File: src/rtl/inst_fetch.sv
// Instruction fetch: issues word-aligned fetches under a credit limit and buffers
// returned words with their PCs in a small FIFO for decode. Redirects flush the
// buffer and discard responses still in flight.
`ifndef XLEN
`define XLEN 32
`endif

module inst_fetch #(
  parameter logic [`XLEN-1:0] RESET_PC = 32'h0000_0000,
  parameter int unsigned      DEPTH    = 2
) (
  input  logic             clk,
  input  logic             rst,
  output logic             imem_req_valid,
  input  logic             imem_req_ready,
  output logic [`XLEN-1:0] imem_req_addr,
  input  logic             imem_resp_valid,
  input  logic [`XLEN-1:0] imem_resp_data,
  input  logic             redirect,
  input  logic [`XLEN-1:0] redirect_pc,
  output logic             inst_valid,
  input  logic             inst_ready,
  output logic [`XLEN-1:0] instruction,
  output logic [`XLEN-1:0] inst_pc
);

  localparam int unsigned PW = (DEPTH > 1) ? $clog2(DEPTH) : 1;
  localparam int unsigned CW = $clog2(DEPTH + 1);
  localparam logic [CW:0]   CREDIT_LIMIT = (CW + 1)'(DEPTH);
  localparam logic [CW-1:0] FULL_COUNT   = CW'(DEPTH);

  logic [`XLEN-1:0] fetch_pc;
  logic [`XLEN-1:0] resp_pc;
  logic [CW-1:0]    outstanding;
  logic [CW-1:0]    drop_cnt;

  logic [`XLEN-1:0] pc_mem   [DEPTH];
  logic [`XLEN-1:0] word_mem [DEPTH];
  logic [PW-1:0]    rd_ptr;
  logic [PW-1:0]    wr_ptr;
  logic [CW-1:0]    fifo_count;

  logic             fifo_empty;
  logic             fifo_full;
  logic             credit_ok;
  logic             req_fire;
  logic             push;
  logic             pop;
  logic [CW-1:0]    resp_dec;
  logic [`XLEN-1:0] redirect_target;

  // Credits cover both words in flight and words already buffered, so a
  // returning response always finds a free slot.
  always_comb begin
    fifo_empty      = (fifo_count == '0);
    fifo_full       = (fifo_count == FULL_COUNT);
    credit_ok       = (({1'b0, outstanding} + {1'b0, fifo_count}) < CREDIT_LIMIT);
    imem_req_valid  = !rst && !redirect && credit_ok;
    imem_req_addr   = fetch_pc;
    req_fire        = imem_req_valid && imem_req_ready;
    resp_dec        = CW'(imem_resp_valid);
    push            = !rst && !redirect && imem_resp_valid && (drop_cnt == '0);
    inst_valid      = !rst && !fifo_empty;
    pop             = !redirect && inst_valid && inst_ready;
    instruction     = word_mem[rd_ptr];
    inst_pc         = pc_mem[rd_ptr];
    redirect_target = {redirect_pc[`XLEN-1:2], 2'b00};
  end

  // A response landing in the redirect cycle is already stale, hence it is
  // removed from the in-flight count before that count becomes the drop budget.
  always_ff @(posedge clk) begin
    if (rst) begin
      fetch_pc    <= RESET_PC;
      resp_pc     <= RESET_PC;
      outstanding <= '0;
      drop_cnt    <= '0;
    end else if (redirect) begin
      fetch_pc    <= redirect_target;
      resp_pc     <= redirect_target;
      outstanding <= outstanding - resp_dec;
      drop_cnt    <= outstanding - resp_dec;
    end else begin
      if (req_fire) begin
        fetch_pc <= fetch_pc + `XLEN'(4);
      end
      outstanding <= outstanding + CW'(req_fire) - resp_dec;
      if (imem_resp_valid) begin
        if (drop_cnt == '0) begin
          resp_pc <= resp_pc + `XLEN'(4);
        end else begin
          drop_cnt <= drop_cnt - CW'(1);
        end
      end
    end
  end

  always_ff @(posedge clk) begin
    if (rst || redirect) begin
      rd_ptr     <= '0;
      wr_ptr     <= '0;
      fifo_count <= '0;
    end else begin
      if (push) begin
        wr_ptr <= wr_ptr + PW'(1);
      end
      if (pop) begin
        rd_ptr <= rd_ptr + PW'(1);
      end
      fifo_count <= fifo_count + CW'(push) - CW'(pop);
    end
  end

  always_ff @(posedge clk) begin
    if (push) begin
      pc_mem[wr_ptr]   <= resp_pc;
      word_mem[wr_ptr] <= imem_resp_data;
    end
  end

  no_push_when_full: assert property (@(posedge clk) disable iff (rst)
    !(push && fifo_full && !pop));

  no_unrequested_resp: assert property (@(posedge clk) disable iff (rst)
    !(imem_resp_valid && (outstanding == '0)));

endmodule
File: config.mk
export PLATFORM = asap7
export DESIGN_NAME = inst_fetch
export DESIGN_NICKNAME = d
export VERILOG_FILES = /design/src/rtl/inst_fetch.sv
export SDC_FILE = /design/constraint.sdc
export NUM_CORES = 1
export LEC_CHECK = 0
export ABC_AREA = 1
export BUFFER_PORTS_ARGS = -buffer_cell BUFx2_ASAP7_75t_R
export CORE_UTILIZATION = 59
export CORNER = TC
export CTS_BUF_LIST = BUFx8_ASAP7_75t_R
export CTS_CLUSTER_DIAMETER = 50
export DETAILED_ROUTE_END_ITERATION = 16
export PLACE_DENSITY_LB_ADDON = 0.08
export SLEW_MARGIN = 5
export SYNTH_ARGS = -nofsm -noshare
export SYNTH_HDL_FRONTEND = slang
export SYNTH_SLANG_ARGS = --single-unit
export TNS_END_PERCENT = 5
File: constraint.sdc
# times in ps, capacitances in fF
create_clock -name clk -period 350 [get_ports clk]
set_clock_uncertainty 15 [all_clocks]
set_input_delay 35 -clock clk [delete_from_list [all_inputs] [get_ports clk]]
set_output_delay 35 -clock clk [all_outputs]
set_load 0.5 [all_outputs]
==> flow_metrics.py, run 1 <==
metrics = {
    "status": {
        "status": "finished, violations left",
        "violations": "negative setup slack",
    },
    "power_and_ir_drop": {
        "power_switching_uw": 506,
        "p_clk_share_pct": 30.1,
        "power.share.switching_pct": 30.0,
        "p_leak_uw": 0.160,
        "p_comb_share_pct": 20.9,
        "p_int_uw": 1180,
        "vdd_drop_max_mv": 5.06,
        "seq_power_share_pct": 49.0,
        "cellPowerDensity_nw_per_um2": 9180,
    },
    "clock_tree": {
        "numCtsBuffers": 17,
        "clock_path_buffers": 2,
        "path_clk_slew_ps": 24,
        "insertion_delay_ps": 68,
        "cts_sinks": 193,
        "htreeDepth": 4,
        "cts-root-buf": "BUFx8",
        "post_cts_resized": 0,
        "cts_tree": "built",
    },
    "setup_path": {
        "max_stage_delay_ps": 64,
        "crit_cells": 6,
        "slowest_stage": "DFFHQNx1",
        "crit_end": "word_mem[1][1]",
        "rr_endpoint": "word_mem[1][1]",
        "worstPathArrival_ps": 390,
        "path_buf_inv": 1,
        "cpLargestDelayFamily": "simple AND/OR/NAND/NOR gates",
        "cp_cell_sequence": "AND2x2 > NAND2x2 > OR3x1 > BUFx24 > NAND2x1 > OA21x2",
        "r2r_cells": 6,
        "rrSetupSlack_ps": -2,
        "start_kind": "flip-flop",
        "crit_type": "reg -> reg",
        "path_max_fanout": 125,
        "crit_required_ps": 388,
        "critPathCaptureType": "flip-flop",
        "reg2reg_from": "drop_cnt[0]",
        "crit_path_start": "drop_cnt[0]",
    },
    "timing": {
        "max_freq_mhz": 2840,
        "hold_slack_ps": 3.02,
        "rsz0062_at_grt": "true",
        "worst_slack_ps": -2.18,
        "finalSetupViolations": 15,
        "relSlewSlack_pct": 33.0,
        "slew_violations": 0,
        "finalSetupTns_ps": -20.5,
        "max_slew.worst_pin.slew_ps": 215,
        "hold_viol_final": 0,
        "post-route-period-util_pct": 101,
        "period_minus_slack_ps": 352,
    },
    "floorplanning": {
        "dieHeight_um": 18.4,
        "core_area_um2": 265,
        "io_pins": 168,
        "rows": 60,
        "dieArea_um2": 340,
        "die_w_um": 18.4,
        "initial_core_util_pct": 60.1,
    },
    "synthesis": {
        "synth_flop_cell": "DFFHQNx1",
        "netlist_instances": 1348,
        "ys_types": 34,
        "yosysWarnings": 1,
        "synth_area_um2": 159,
        "async_flop_share_pct": 0,
        "syn_avg_cell_area_um2": 0.118,
        "ys_ff_latch": 193,
        "ys_seq_area_share_pct": 35.3,
    },
    "placement": {
        "place.gp.congestion": 0.549,
        "post_dp_cell_area_um2": 169,
        "post-dp-hpwl_um": 2260,
        "place_ws_ps": 42.6,
        "port_buffers": 161,
    },
    "grt": {
        "grt_usage_pct": 11.2,
        "grt_first_pass_wirelength_um": 5080,
        "grt_max_degree": 126,
        "first_global_vias": 10600,
        "gr-total-overflow": 0,
    },
    "routing": {
        "routed_via_density": 6.73,
        "avgRoutedWirePerCell_um": 1.87,
        "drc_errors": 0,
        "wl_um": 3170,
        "vias": 11400,
        "drt_iter0_markers": 218,
        "detail-route-antenna-nets": 0,
        "drt-pass1-iter-count": 4,
    },
    "cells_and_area": {
        "diodes": 0,
        "design_area_um2": 184,
        "syn2layout_area_growth_pct": 15.3,
        "fin_nets": 1635,
        "mostFrequentLayoutCells": "BUFx2 (262), NOR2x1 (209), DFFHQNx1 (192)",
        "fin_util_pct": 69.3,
        "drive_gt1_share_pct": 31.1,
        "final_common_cell": "BUFx2",
    },
    "job": {
        "maxCapViolCount": 0,
    },
    "hold_path": {
        "holdCritPathClass": "in -> reg",
    },
}
==> worst min-delay path, stage by stage <==
cell	delay, ps
BUFx2	15
BUFx2	18
AND3x1	16
AO21x1	17
==> timing repair <==
item | 4_1_cts | 5_1_grt
hold endpoints to repair | 109 | 5
hold buffers | 96 | 5
setup buffers | 0 | 0
endpoints found under the setup margin | 0 | 2
==> routing by layer <==
layer,vias to the layer above,track usage (%),routed length (um),share of wire [%]
M7,-,0,0,0
M6,0,0,0,0
M5,0,2.49,78,2.5
M4,89,2.65,238,7.5
M3,509,22.9,1540,49
M2,6113,26.5,1310,41
M1,4716,-,-,-
==> per-stage QoR <==
step	power [uW]	std cells
2_1_floorplan	1100	1351
3_3_place_gp	1180	1565
3_5_place_dp	1190	1565
4_1_cts	1690	1693
5_1_grt	1730	1698
6_report	1690	1698
==> cell families after synthesis <==
logic type	synth area share, %
buffers and inverters	9.22
xor gates and xnor gates	0.906
and+or+nand+nor	30.2
AOI/OAI and AO/OA	24.3
other	0.0275
DFF	35.3
==> worst min-delay path by stage <==
stage	start	endpoint	slack [ps]	depth (start not counted)
floorplan	redirect_pc[31]	imem_req_addr[31]	29	2
global placement	imem_resp_data[6]	word_mem[1][6]	49	2
detailed placement	imem_resp_data[20]	word_mem[1][20]	49	2
CTS	imem_resp_data[24]	word_mem[0][24]	0.9	4
global route	imem_resp_data[4]	word_mem[0][4]	0.04	4
finish	imem_resp_data[4]	word_mem[0][4]	3	4
==> flip-flops by register name, summed over array words and instances (netlist names), named ones only <==
signal and count:
drop_cnt 2, fifo_count 2, imem_req_addr 30, outstanding 2, pc_mem 60, rd_ptr 1
resp_pc 30, word_mem 64, wr_ptr 1
==> power by group through the flow <==
stage,registers (uW),logic [uW],clock network [uW]
after floorplan,841,255,0
after global placement,853,331,0
after detailed placement,853,334,0
after CTS,826,353,514
after global routing,830,373,529
final,826,352,508
==> synthesized netlist by cell type (18+ instances only) <==
master,number,share of area [%]
AND3x1,40,2.2
DFFHQNx1,193,35
NAND2x1,160,8.8
AND2x2,53,2.9
OAI21x1,30,2.2
AOI21x1,79,5.8
AO21x1,174,9.6
OA21x2,92,5.9
NAND3x1,18,1.8
BUFx2,56,2.6
INVx1,158,4.3
NOR2x1,209,11
==> area by class of cell <==
cell class	instances	area, um^2
Clock inverter	14	3.91
Fill cell	1518	81.4
Tap cell	120	3.50
Timing Repair Buffer	279	21.3
Multi-Input combinational cell	910	88.3
Inverter	160	7.04
Clock buffer	18	3.15
Sequential cell	193	56.3
Tie cell	4	0.175
Power figures use the tool's default switching activity.
==> run 2, diff against run 1 <==
==> constraint.sdc (replaced) <==
# times in ps, capacitances in fF
create_clock -name clk -period 370 [get_ports clk]
set_clock_uncertainty 15 [all_clocks]
set_input_delay 18.5 -clock clk [delete_from_list [all_inputs] [get_ports clk]]
set_output_delay 18.5 -clock clk [all_outputs]
set_load 0.5 [all_outputs]
==> run 2 against run 1 <==
Effect of this change:
- the run now ends clean
- register-to-register slack improved by 45 ps
- first-iteration DRC count rose by 19%
- routed wire length about the same
- global-route usage is 0.18 points higher
==> flow_metrics.py, run 2 (synthesis gave the netlist of run 1 again) <==
metrics = {
    "grt": {
        "grt_use_m3_pct": 23.2,
        "first_global_vias": 11200,
        "grtUsagem4_pct": 2.95,
        "grt_first_pass_wirelength_um": 5190,
        "use_m2_pct": 26.6,
        "gr-total-overflow": 0,
        "grt_busiest_layer": "M2",
        "grt_max_degree": 126,
        "grt_usage_pct": 11.4,
    },
    "timing": {
        "post-route-period-util_pct": 88.8,
        "period_minus_slack_ps": 329,
        "finalSetupViolations": 0,
        "relSlewSlack_pct": 37.3,
        "worst_slack_ps": 41.4,
        "finalSetupTns_ps": 0,
        "slew_violations": 0,
        "max_slew.worst_pin.slew_ps": 201,
        "max_freq_mhz": 3040,
        "hold_viol_final": 0,
        "rsz0062_at_grt": "false",
        "hold_slack_ps": 2.66,
    },
    "hold_path": {
        "holdPathEnd": "word_mem[0][22]",
        "holdCritPathClass": "in -> reg",
        "min_path_cells": 5,
        "hp-start": "imem_resp_data[22]",
    },
    "cells_and_area": {
        "final_cells": 1766,
        "largest_register_ffs": 64,
        "top_register": "word_mem",
        "fillerInstances": 1497,
        "regArea_um2": 56.3,
        "fin_nets": 1703,
        "multi_input_area_um2": 88.3,
        "largestRegisters": "word_mem: 64 flops, pc_mem: 60 flops",
        "syn2layout_area_growth_pct": 17.7,
        "final_common_cell": "BUFx2",
        "mostFrequentLayoutCells": "BUFx2 (331), NOR2x1 (209), DFFHQNx1 (192)",
        "diodes": 0,
        "drive_gt1_share_pct": 33.8,
        "design_area_um2": 187,
    },
    "placement": {
        "dp_cells": 1564,
        "post_dp_cell_area_um2": 169,
        "place.gp.congestion": 0.550,
        "port_buffers": 161,
        "post-dp-hpwl_um": 2250,
        "place_ws_ps": 52.8,
    },
    "power_and_ir_drop": {
        "cellPowerDensity_nw_per_um2": 8490,
        "p_leak_uw": 0.165,
        "vdd_drop_max_mv": 4.50,
    },
    "floorplanning": {
        "dieHeight_um": 18.4,
        "core_area_um2": 265,
        "initial_core_util_pct": 60.1,
        "io_pins": 168,
        "dieArea_um2": 340,
        "rows": 60,
        "die_w_um": 18.4,
    },
    "setup_path": {
        "crit_required_ps": 337,
        "worstPathArrival_ps": 295,
        "rrSetupSlack_ps": 43,
        "critPathCaptureType": "output pin",
        "r2r_cells": 7,
        "rr_endpoint": "word_mem[1][8]",
        "crit_type": "reg -> out",
        "start_kind": "flip-flop",
        "reg2reg_from": "drop_cnt[0]",
        "path_max_fanout": 66,
    },
    "clock_tree": {
        "htreeDepth": 4,
        "cts_tree": "built",
        "cts-root-buf": "BUFx8",
        "clock_path_buffers": 2,
        "path_clk_slew_ps": 24,
        "postCtsHoldBufs": 169,
        "cts_sinks": 193,
        "postCtsSetupRepairBufs": 0,
        "numCtsBuffers": 17,
        "insertion_delay_ps": 68,
        "post_cts_resized": 0,
    },
    "routing": {
        "vias": 11700,
        "drt-pass1-iter-count": 4,
        "routed_via_density": 6.62,
        "drc_errors": 0,
        "detail-route-antenna-nets": 0,
        "avgRoutedWirePerCell_um": 1.80,
        "drt_iter0_markers": 260,
        "wl_um": 3170,
    },
    "job": {
        "maxCapViolCount": 0,
    },
    "status": {
        "status": "completed",
    },
}
[run 2: routing by layer]
layer  routed length, um  share of wire (%)
M6                     1              0.032
M4                   259                8.2
M7                     0                  0
M3                  1550                 49
M2                  1270                 40
M5                    90                2.8
[run 2: stage by stage]
step | utilization (%) | total power [uW]
2_1_floorplan | - | 1040
3_3_place_gp | 63.7 | 1120
3_5_place_dp | 63.7 | 1120
4_1_cts | 70.7 | 1600
5_1_grt | 70.7 | 1630
6_report | 70.7 | 1590
[run 2: cell type report]
| cell class | count | area share [%] |
|---|---|---|
| Multi-Input combinational cell | 910 | 47.1 |
| Sequential cell | 193 | 30.0 |
| Timing Repair Buffer | 347 | 13.9 |
| Inverter | 160 | 3.76 |
| Tap cell | 120 | 1.87 |
| Clock inverter | 15 | 1.66 |
| Clock buffer | 17 | 1.59 |
| Tie cell | 4 | 0.0933 |
[run 2: power by group]
group	internal (uW)	switching, uW
logic	195	153
clock network	190	271
registers	731	50.7
total	1120	474
[run 2: worst max-delay path by stage]
| stage | startpoint | endpoint | slack (ps) | cells after the start |
|---|---|---|---|---|
| 2_1_floorplan | resp_pc[5] | resp_pc[26] | 91 | 7 |
| 3_3_place_gp | redirect | resp_pc[9] | 59 | 6 |
| 3_5_place_dp | redirect | resp_pc[9] | 53 | 6 |
| 4_1_cts | flip-flop | inst_pc[18] | 57 | 4 |
| 5_1_grt | drop_cnt[0] | word_mem[1][30] | 10 | 7 |
| 6_report | flip-flop | inst_pc[18] | 41 | 4 |
[run 2: worst max-delay path: stages (launching register included)]
cell and delay (ps):
DFFHQNx3 69, BUFx6f 37, NOR2x1 30, AO21x1 27, BUFx2 20
==> run 3, diff against run 2 <==
- RECOVER_POWER: not set -> 50
==> run 3 against run 2 <==
Effect of this change:
- critical path depth unchanged
- largest cell class unchanged
- critical path type unchanged
- global-route usage unchanged
- non-clock buffer count unchanged
==> flow_metrics.py, run 3 (synthesis gave the netlist of run 1 again) <==
metrics = {
    "cells_and_area": {
        "diodes": 0,
        "syn2layout_area_growth_pct": 17.3,
        "final_cells": 1766,
        "top_register": "word_mem",
        "design_area_um2": 187,
        "drive_gt1_share_pct": 33.5,
        "largestRegisters": "word_mem: 64 flops, pc_mem: 60 flops",
        "fin_nets": 1703,
        "largest_register_ffs": 64,
        "final_common_cell": "BUFx2",
        "mostFrequentLayoutCells": "BUFx2 (341), NOR2x1 (213), DFFHQNx1 (192)",
    },
    "power_and_ir_drop": {
        "cellPowerDensity_nw_per_um2": 8510,
        "power.share.switching_pct": 29.8,
        "seq_power_share_pct": 49.1,
        "power_switching_uw": 473,
        "p_leak_uw": 0.164,
        "p_total_uw": 1590,
        "p_int_uw": 1120,
        "p_clk_share_pct": 29.0,
        "vdd_drop_max_mv": 4.50,
        "p_comb_share_pct": 21.9,
    },
    "job": {
        "maxCapViolCount": 0,
    },
    "setup_path": {
        "crit_required_ps": 337,
        "worstPathArrival_ps": 319,
        "path_max_fanout": 58,
        "start_kind": "flip-flop",
        "critPathCaptureType": "output pin",
        "crit_type": "reg -> out",
    },
    "timing": {
        "max_freq_mhz": 2840,
        "period_minus_slack_ps": 353,
        "post-route-period-util_pct": 95.3,
        "max_slew.worst_pin.slew_ps": 279,
        "rsz0062_at_grt": "false",
        "relSlewSlack_pct": 12.9,
        "finalSetupViolations": 0,
        "finalSetupTns_ps": 0,
        "hold_viol_final": 0,
        "slew_violations": 0,
    },
    "status": {
        "status": "completed",
    },
    "clock_tree": {
        "path_clk_slew_ps": 24,
        "cts-root-buf": "BUFx8",
        "clock_path_buffers": 2,
        "insertion_delay_ps": 67,
        "post_cts_resized": 0,
        "cts_sinks": 193,
        "htreeDepth": 4,
        "cts_tree": "built",
        "numCtsBuffers": 17,
    },
    "grt": {
        "grt_first_pass_wirelength_um": 5190,
        "grt_usage_pct": 11.4,
        "first_global_vias": 11200,
        "gr-total-overflow": 0,
        "grt_max_degree": 126,
    },
    "routing": {
        "dr_wl_m4_um": 258,
        "vias": 11700,
        "detail-route-antenna-nets": 0,
        "wl_um": 3180,
        "routed_via_density": 6.61,
        "drc_errors": 0,
        "drt_iter0_markers": 298,
        "drt-pass1-iter-count": 6,
        "drt-m2-wl_um": 1280,
        "wl_m3_um": 1550,
        "avgRoutedWirePerCell_um": 1.80,
    },
    "floorplanning": {
        "dieHeight_um": 18.4,
        "dieArea_um2": 340,
        "rows": 60,
        "core_area_um2": 265,
        "initial_core_util_pct": 60.1,
        "die_w_um": 18.4,
        "io_pins": 168,
    },
    "placement": {
        "dp_cells": 1564,
        "place.gp.congestion": 0.550,
        "post-dp-hpwl_um": 2250,
        "post_dp_cell_area_um2": 169,
        "port_buffers": 161,
    },
    "hold_path": {
        "holdCritPathClass": "in -> reg",
    },
}
[run 3: changes by cell type in the layout (fill, tap and decap cells not counted), moves of 4 or more]
cell / previous run / this run
BUFx2: 331 / 341
BUFx3: 12 / 4
NOR2x1: 209 / 213
NOR2x2: 7 / 3
[run 3: layout make-up]
| class | instances | area (um^2) |
|---|---|---|
| Tie cell | 4 | 0.175 |
| Timing Repair Buffer | 347 | 25.8 |
| Clock inverter | 15 | 3.12 |
| Clock buffer | 17 | 2.97 |
| Sequential cell | 193 | 56.3 |
| Multi-Input combinational cell | 910 | 87.9 |
| Inverter | 160 | 7.04 |
| Fill cell | 1504 | 78.2 |
| Tap cell | 120 | 3.50 |
[run 3: worst max-delay path: stages (launching register included)]
cell      delay, ps
DFFHQNx3         67
BUFx3            67
NOR2x1           30
AO21x1           28
BUFx2            20
[run 3: layer usage]
metal	part of all wire, %	vias up	track usage, %
M7	0	-	0
M6	0	0	0
M5	2.6	0	2.69
M4	8.1	100	2.95
M3	49	540	23.2
M2	40	6186	26.6
M1	-	4852	-
[run 3: final timing paths]
path | start | slack (ps) | depth (start not counted) | end
worst max-delay path | flip-flop | 17 | 4 | instruction[10]
worst max register to register | drop_cnt[1] | 26 | 7 | pc_mem[0][22]
worst min register to register | outstanding[1] | 49 | 1 | outstanding[1]
worst min-delay path | imem_resp_data[22] | 3 | 5 | word_mem[0][22]
[run 3: power by group through the flow]
stage	logic (uW)	registers, uW	clock network, uW
detailed placement	315	807	0
floorplan	242	795	0
global placement	313	806	0
CTS	349	782	464
finish	348	781	461
global route	368	785	480
[run 3: through the flow]
step,setup WS [ps],util [%],hold WS (ps)
finish,17.5,70.5,2.56
global route,4.92,70.5,0.0122
CTS,56.6,70.7,1.10
detailed placement,52.8,63.7,32.4
global placement,58.6,63.7,32.2
floorplan,91.3,-,12.1
[run 3: repair_timing]
item,CTS,global route
hold buffers,169,1
endpoints found under the hold margin,129,1
setup buffers,0,0
